$ cat src/rtl/io_pkg.sv
// Shared IO-window constants used by the input reader and the output writer.
package io_pkg;

  localparam int IO_PORT_W = 32;

  localparam logic [5:0] IO_ADDR_PORT0  = 6'b100000;
  localparam logic [5:0] IO_ADDR_PORT1  = 6'b100001;
  localparam logic [5:0] IO_ADDR_PORT2  = 6'b100010;
  localparam logic [5:0] IO_ADDR_STATUS = 6'b100011;

  // STATUS word layout: change flags in the low bits, upper bits read as zero.
  function automatic logic [IO_PORT_W-1:0] io_status_word(input logic [2:0] chg);
    return {29'b0, chg};
  endfunction

endpackage

$ cat src/rtl/io_debounce.sv
// One input port: 2-flop synchroniser followed by a whole-word debouncer.
module io_debounce
  import io_pkg::*;
#(
  parameter int DEBOUNCE_CYCLES = 4,
  parameter int CNT_W           = 16
) (
  input  logic                 io_clk,
  input  logic                 reset,
  input  logic [IO_PORT_W-1:0] i_raw,
  output logic [IO_PORT_W-1:0] o_stable,
  output logic                 o_accept
);

  localparam logic [CNT_W-1:0] LP_LAST = CNT_W'(DEBOUNCE_CYCLES - 1);

  logic [IO_PORT_W-1:0] r_meta;
  logic [IO_PORT_W-1:0] r_sync;
  logic [IO_PORT_W-1:0] r_stable;
  logic [CNT_W-1:0]     r_cnt;
  logic                 w_differs;
  logic                 w_accept;

  assign w_differs = (r_sync != r_stable);
  // Acceptance fires on the edge where the count would reach DEBOUNCE_CYCLES.
  assign w_accept  = w_differs && (r_cnt == LP_LAST);

  // Synchroniser, debounce counter and accepted value.
  always_ff @(posedge io_clk or posedge reset) begin
    if (reset) begin
      r_meta   <= {IO_PORT_W{1'b0}};
      r_sync   <= {IO_PORT_W{1'b0}};
      r_stable <= {IO_PORT_W{1'b0}};
      r_cnt    <= {CNT_W{1'b0}};
    end else begin
      r_meta <= i_raw;
      r_sync <= r_meta;
      if (!w_differs) begin
        r_cnt <= {CNT_W{1'b0}};
      end else if (w_accept) begin
        r_stable <= r_sync;
        r_cnt    <= {CNT_W{1'b0}};
      end else begin
        r_cnt <= r_cnt + {{(CNT_W-1){1'b0}}, 1'b1};
      end
    end
  end

  assign o_stable = r_stable;
  assign o_accept = w_accept;

endmodule

$ cat src/rtl/io_input_reader.sv
// Memory-mapped reader for three debounced input ports with sticky change flags and IRQ.
module io_input_reader
  import io_pkg::*;
#(
  parameter int DEBOUNCE_CYCLES = 4,
  parameter int CNT_W           = 16
) (
  input  logic                 io_clk,
  input  logic                 reset,
  input  logic [31:0]          addr,
  input  logic                 read_io_enable,
  input  logic [IO_PORT_W-1:0] in_port0,
  input  logic [IO_PORT_W-1:0] in_port1,
  input  logic [IO_PORT_W-1:0] in_port2,
  output logic [31:0]          dataout,
  output logic                 irq
);

  logic [IO_PORT_W-1:0] w_stable0;
  logic [IO_PORT_W-1:0] w_stable1;
  logic [IO_PORT_W-1:0] w_stable2;
  logic [2:0]           w_accept;
  logic [2:0]           w_chg_next;
  logic [2:0]           r_chg;
  logic [5:0]           w_word;
  logic                 w_status_rd;
  logic [31:0]          w_rdata;
  logic                 w_unused_addr;

  io_debounce #(.DEBOUNCE_CYCLES(DEBOUNCE_CYCLES), .CNT_W(CNT_W)) u_db0 (
    .io_clk(io_clk), .reset(reset), .i_raw(in_port0), .o_stable(w_stable0), .o_accept(w_accept[0])
  );
  io_debounce #(.DEBOUNCE_CYCLES(DEBOUNCE_CYCLES), .CNT_W(CNT_W)) u_db1 (
    .io_clk(io_clk), .reset(reset), .i_raw(in_port1), .o_stable(w_stable1), .o_accept(w_accept[1])
  );
  io_debounce #(.DEBOUNCE_CYCLES(DEBOUNCE_CYCLES), .CNT_W(CNT_W)) u_db2 (
    .io_clk(io_clk), .reset(reset), .i_raw(in_port2), .o_stable(w_stable2), .o_accept(w_accept[2])
  );

  assign w_word        = addr[7:2];
  assign w_unused_addr = ^{addr[31:8], addr[1:0]};

  // Read mux over the decoded word address.
  always_comb begin
    w_rdata = 32'h0;
    case (w_word)
      IO_ADDR_PORT0:  w_rdata = w_stable0;
      IO_ADDR_PORT1:  w_rdata = w_stable1;
      IO_ADDR_PORT2:  w_rdata = w_stable2;
      IO_ADDR_STATUS: w_rdata = io_status_word(r_chg);
      default:        w_rdata = 32'h0;
    endcase
  end

  // A same-edge acceptance wins over the read-to-clear of its flag.
  assign w_status_rd = read_io_enable && (w_word == IO_ADDR_STATUS);
  assign w_chg_next  = (w_status_rd ? 3'b000 : r_chg) | w_accept;

  // Change flags, interrupt and registered read data.
  always_ff @(posedge io_clk or posedge reset) begin
    if (reset) begin
      r_chg   <= 3'b000;
      irq     <= 1'b0;
      dataout <= 32'h0;
    end else begin
      r_chg <= w_chg_next;
      irq   <= |w_chg_next;
      if (read_io_enable) begin
        dataout <= w_rdata;
      end
    end
  end

endmodule
$ cat config.mk
export PLATFORM = asap7
export DESIGN_NAME = io_input_reader
export DESIGN_NICKNAME = d
export VERILOG_FILES = /design/src/rtl/io_pkg.sv /design/src/rtl/io_debounce.sv /design/src/rtl/io_input_reader.sv
export SDC_FILE = /design/constraint.sdc
export NUM_CORES = 1
export LEC_CHECK = 0
export BUFFER_PORTS_ARGS = -buffer_cell BUFx4_ASAP7_75t_R
export CORE_MARGIN = 1
export CORE_UTILIZATION = 59
export CORNER = TC
export CTS_BUF_LIST = BUFx16f_ASAP7_75t_R
export CTS_CLUSTER_DIAMETER = 20
export DETAILED_ROUTE_END_ITERATION = 6
export GPL_ROUTABILITY_DRIVEN = 0
export MAX_ROUTING_LAYER = M5
export PLACE_DENSITY = 0.81
export SLEW_MARGIN = 30
export SYNTH_ARGS = -nofsm -noshare
export SYNTH_HDL_FRONTEND = slang
export SYNTH_HIERARCHICAL = 1
export SYNTH_MINIMUM_KEEP_SIZE = 0
export SYNTH_SLANG_ARGS = --single-unit
$ cat constraint.sdc
# times in ps, capacitances in fF
create_clock -name io_clk -period 365 [get_ports io_clk]
set_input_delay 18.25 -clock io_clk [delete_from_list [all_inputs] [get_ports io_clk]]
set_output_delay 18.25 -clock io_clk [all_outputs]
set_load 0.5 [all_outputs]
Word level (Yosys, flattened, before mapping)
Index checks and enable logic that the tools add are counted.
Word-level totals
  flip-flop bits (word level): 372
  input port bits: 131
  output and inout bits: 33
Cells by class
  bitwise gates (word level): 1
  muxes and demuxes: 8
  eq/ne operators: 10
  $add $sub $neg: 3
  reduce and logical (&&, ||, !) cells: 8
Operator list (count)
  one-hot mux 32 bit (4 select lines): 1
  2-to-1 mux 16 bit: 6
  != test 32 bit: 3
  adder 16 x 1 -> 16 bit, second input constant: 3
  equality test 16 x 2 -> 1 bit, second input constant: 3
  equality test 6 bit, second input constant: 4
  AND reduction 2 bit: 3
  logical AND 1 bit: 4
  2-to-1 mux 3 bit: 1
  OR 3 bit: 1
  OR reduction 3 bit: 1

Depth between registers and ports, before layout
  depth after elaboration: 5
  depth in mapped cells: 8

Hierarchy
The synthesis kept the hierarchy.
By module, submodules not included
  io_debounce: instances 3, area each 63.350 um2, seq. area each 42.457 um2, cells each 343
  io_input_reader: instances 1, area each 31.041 um2, seq. area each 13.647 um2, cells each 220

Worst setup path after synthesis
OpenSTA, ideal clock, no wires.
  path type: register to register
  start point: register u_db0.r_cnt[0]
  end point: register u_db0.r_cnt[15]
  setup time: 18.5 ps
  required time: 346.5 ps
  arrival time: 332.4 ps
  cell stages (with the launch flop): 7
  setup slack: 14.2 ps
  path buffers: 0
  cells stage by stage: DFFASRHQNx1 OR5x1 OR4x1 OR4x1 OR3x1 XOR2x2 AND2x4
On the way
  cells in the longest elaborated chain, start to end: 4
  elaborated cells between the ends (all ways): 5
  classes of those cells: add/sub (1); eq/ne (1); mux (2); reduce/logical (1)
Ends and longest elaborated chain
  from (decl): line io_debounce.sv:20  | logic [CNT_W-1:0] r_cnt;
  from (signal assigned): line io_debounce.sv:34  | r_cnt <= {CNT_W{1'b0}};
  from (signal assigned): line io_debounce.sv:39  | r_cnt <= {CNT_W{1'b0}};
  from (signal assigned): line io_debounce.sv:42  | r_cnt <= {CNT_W{1'b0}};
  branches (longest 2 deep; another with adder 16 x 1 -> 16 bit)
  2-to-1 mux 16 bit *: line io_debounce.sv:40  | end else if (w_accept) begin
  2-to-1 mux 16 bit *: line io_debounce.sv:38  | if (!w_differs) begin
Mark *: on every way between the ends.
A chain may end at the register's enable or synchronous reset.

Final worst setup path
  start point: register u_db1.r_sync[27]
  end point: register u_db1.r_stable[3], in the netlist u_db1/o_stable[3]
On the way
  cells in the longest elaborated chain, start to end: 3
Ends and longest elaborated chain
  from (decl): line io_debounce.sv:18  | logic [IO_PORT_W-1:0] r_sync;
  from (signal assigned): line io_debounce.sv:32  | r_sync <= {IO_PORT_W{1'b0}};
  from (signal assigned): line io_debounce.sv:37  | r_sync <= r_meta;
  != test 32 bit: line io_debounce.sv:24  | assign w_differs = (r_sync != r_stable);
  logical AND 1 bit: line io_debounce.sv:26  | assign w_accept = w_differs && (r_cnt == LP_LAST);
  named net w_accept[1]: line io_input_reader.sv:22  | logic [2:0] w_accept;
  AND reduction 2 bit (no line)
  to (signal assigned): line io_debounce.sv:33  | r_stable <= {IO_PORT_W{1'b0}};
  to (signal assigned): line io_debounce.sv:41  | r_stable <= r_sync;
  to (decl): line io_debounce.sv:19  | logic [IO_PORT_W-1:0] r_stable;
The timed path passes the listed nets, and every way through them passes these cells.

==> impl_metrics.tcl <==
set metrics [dict create \
    ys_types 28 \
    fin_nets 2257 \
    ys_async_sr_fraction 1.00 \
    fin_crit_sh 0.961 \
    nFillCells 1406 \
    wl_m4_um 629 \
    worstPathArrival_ps 406 \
    hold_path.class "primary input to flop" \
    cellLeakagePower_nw 195 \
    synth_area_leaders "DFFASRHQNx1, XOR2x2, NAND2x1" \
    syn_area_per_cell_um2 0.177 \
    synth-compound-area-share 0.106 \
    ioPinCount 164 \
    clock_skew_ps 11.4 \
    die-area_um2 456 \
    worst_slew_pin_slew_ps 160 \
    cp_max_fo 19 \
    antenna_cells 0 \
    numClockSinks 372 \
    multi_input_area_um2 65.8 \
    yosysTopAreaCellShare 0.638 \
    place_area_um2 256 \
    timing_worst_setup_path_type "flop to flop" \
    fin_util 0.784 \
    syn_inst 1249 \
    port_buffers 137 \
    core_um2 370 \
    synthesis.area_um2 221 \
    drtPass1Iterations 4 \
    required_ps 420 \
    cap_violations 0 \
    grt_max_degree 49 \
    drive_gt1_frac 0.393 \
    hold_viol 0 \
    startpoint_type "flop" \
    yosysMostFrequentCell "DFFASRHQNx1" \
    cts-root-buf "BUFx16f" \
    initial_core_util 0.598 \
    route.m3.wl_um 2760 \
    rsz0062_at_grt "no" \
    powerDensity_nw_per_um2 7380 \
    ys_top_cells_by_count "DFFASRHQNx1, INVx1, NAND2x1" \
    synth_adder_area_share 0 \
    synth-seq-cells 372 \
    synth_warnings 35 \
    drt_iter0_markers 423 \
    setup_tns_ps 0 \
    peakVddDrop_uv 6180 \
    cts_tree "done" \
    grt_pass1_vias 14300 \
    yosys.area_share.simple 0.114 \
    fin_ws_ps 14.3 \
    dp_cells 1891 \
    ant_nets 0 \
    die_w_um 21.4 \
    area_growth_pct 31.0 \
    ys_seq_area_frac 0.638 \
    slew_violations 0 \
    cts_buffer_depth 3 \
    dp_hpwl_um 3070 \
    htreeDepth 1 \
    synth_comb_area_leader "simple AND/OR/NAND/NOR gates" \
    setup_viol 0 \
    synth_xor_xnor_area_share 0.0783 \
    fin_crit_ps 351 \
    preCtsSetupSlack_ps 21.8 \
    gr-total-overflow 0 \
    wl_um 4990 \
    regArea_um2 141 \
    dr_total_vias 15200 \
    num_rows 71 \
    synth_ff_type "DFFASRHQNx1" \
    cts_buffers 20 \
    stdcell_count 2282 \
    drc 0 \
    yosysTopAreaCell "DFFASRHQNx1" \
    clkLatencyLatePin_ps 78 \
    die_y_um 21.4 \
    drt-vias-per-instance 6.65 \
    grt_pass1_wl_um 7710 \
    path_clk_slew_ps 25 \
    max_freq_mhz 2850 \
    cts_resized 0 \
    final_area_um2 290 \
    wl_m2_um 1430 \
    gr-usage-all-layers 0.174 \
    slew_headroom 0.499 \
    outcome "finished clean" \
    wl_per_cell_um 2.19 \
    worstSetupEndpointType "flop" \
]
critical path, stage by stage, from the launching register on:
cell	delay (ps)
DFFASRHQNx1	75
XOR2x2	36
OR4x1	36
OR5x1	47
OA31x2	50
BUFx6f	39
NAND2x1	18
OA21x2	24
worst paths after layout:
check / start / endpoint / slack (ps) / cells after the start
worst max-delay path: u_db1/r_sync[27] / u_db1/o_stable[3] / 14 / 7
worst min-delay path: in_port1[22] / u_db1/r_meta[22] / 2 / 4
worst max register to register: u_db1/r_sync[27] / u_db1/o_stable[3] / 14 / 7
worst min register to register: u_db2/r_meta[1] / u_db2/r_sync[1] / 36 / 1
max in group asynchronous: reset / u_db0/r_cnt[10] / 206 / 6
min in group asynchronous: reset / u_db1/r_meta[22] / 16 / 4
power by group:
part	total (W)	internal, W	switching (W)
clock	0.000841	0.000414	0.000427
sequential	0.000999	0.000962	0.0000375
combinational	0.000297	0.000162	0.000135
total	0.00214	0.00154	0.000599
metal layers:
metal	part of all wire	global-route usage
M7	0	-
M6	0	-
M5	0.033	0.0259
M4	0.13	0.0253
M3	0.55	0.310
M2	0.29	0.288
final cells by class:
cell class                 instances  share of cell area
clock inverter                    15             0.00403
timing repair buffer             531               0.152
sequential                       372               0.487
tie                              372              0.0562
inverter                         240              0.0366
clock buffer                      21              0.0233
multi-input combinational        589               0.227
tap                              142              0.0143
cells by family (layout without fill, tap and decap cells):
logic type,after synthesis,count (layout)
XOR/XNOR,108,108
flip-flops,372,372
other,4,372
AO/OA/AOI/OAI,208,208
AND/OR/NAND/NOR,273,273
buffers and inverters,284,807
repair_timing:
| item | CTS | global route |
|---|---|---|
| setup buffers | 0 | 0 |
| hold endpoints to repair | 212 | 1 |
| hold buffers | 354 | 1 |
cells in the final DEF, fill, tap and decap left out, drive strengths merged, types with 6 or more instances in the layout:
cell / n
BUF: 552
DFFASRHQN: 372
TIEHI: 372
INV: 255
NAND2: 124
XOR2: 108
OA21: 101
AND3: 46
AO21: 32
AO32: 30
OA22: 28
OR4: 28
OR3: 21
AND2: 14
OR5: 10
OAI21: 9
OR2: 9
AND4: 8
AND5: 7
OA31: 6
per-stage QoR:
stage | power (W) | hold slack (ps)
CTS | 0.00212 | 0.0738
global placement | 0.00124 | 30.8
finish | 0.00214 | 2.15
global route | 0.00219 | 0.531
floorplan | 0.00117 | 7.87
detailed placement | 0.00124 | 30.8
sequential cells by signal, summed over array words and instances, names as in the netlist:
| register | flops |
|---|---|
| u_db1/r_cnt | 16 |
| u_db1/r_meta | 32 |
| r_chg | 3 |
| u_db0/r_cnt | 16 |
| u_db2/o_stable | 32 |
| u_db1/r_sync | 32 |
| u_db2/r_meta | 32 |
| u_db0/r_sync | 32 |
| u_db1/o_stable | 32 |
| u_db0/r_meta | 32 |
| u_db2/r_cnt | 16 |
| dataout | 32 |
| u_db2/r_sync | 32 |
| u_db0/o_stable | 32 |
| irq | 1 |
Power figures use the tool's default switching activity.
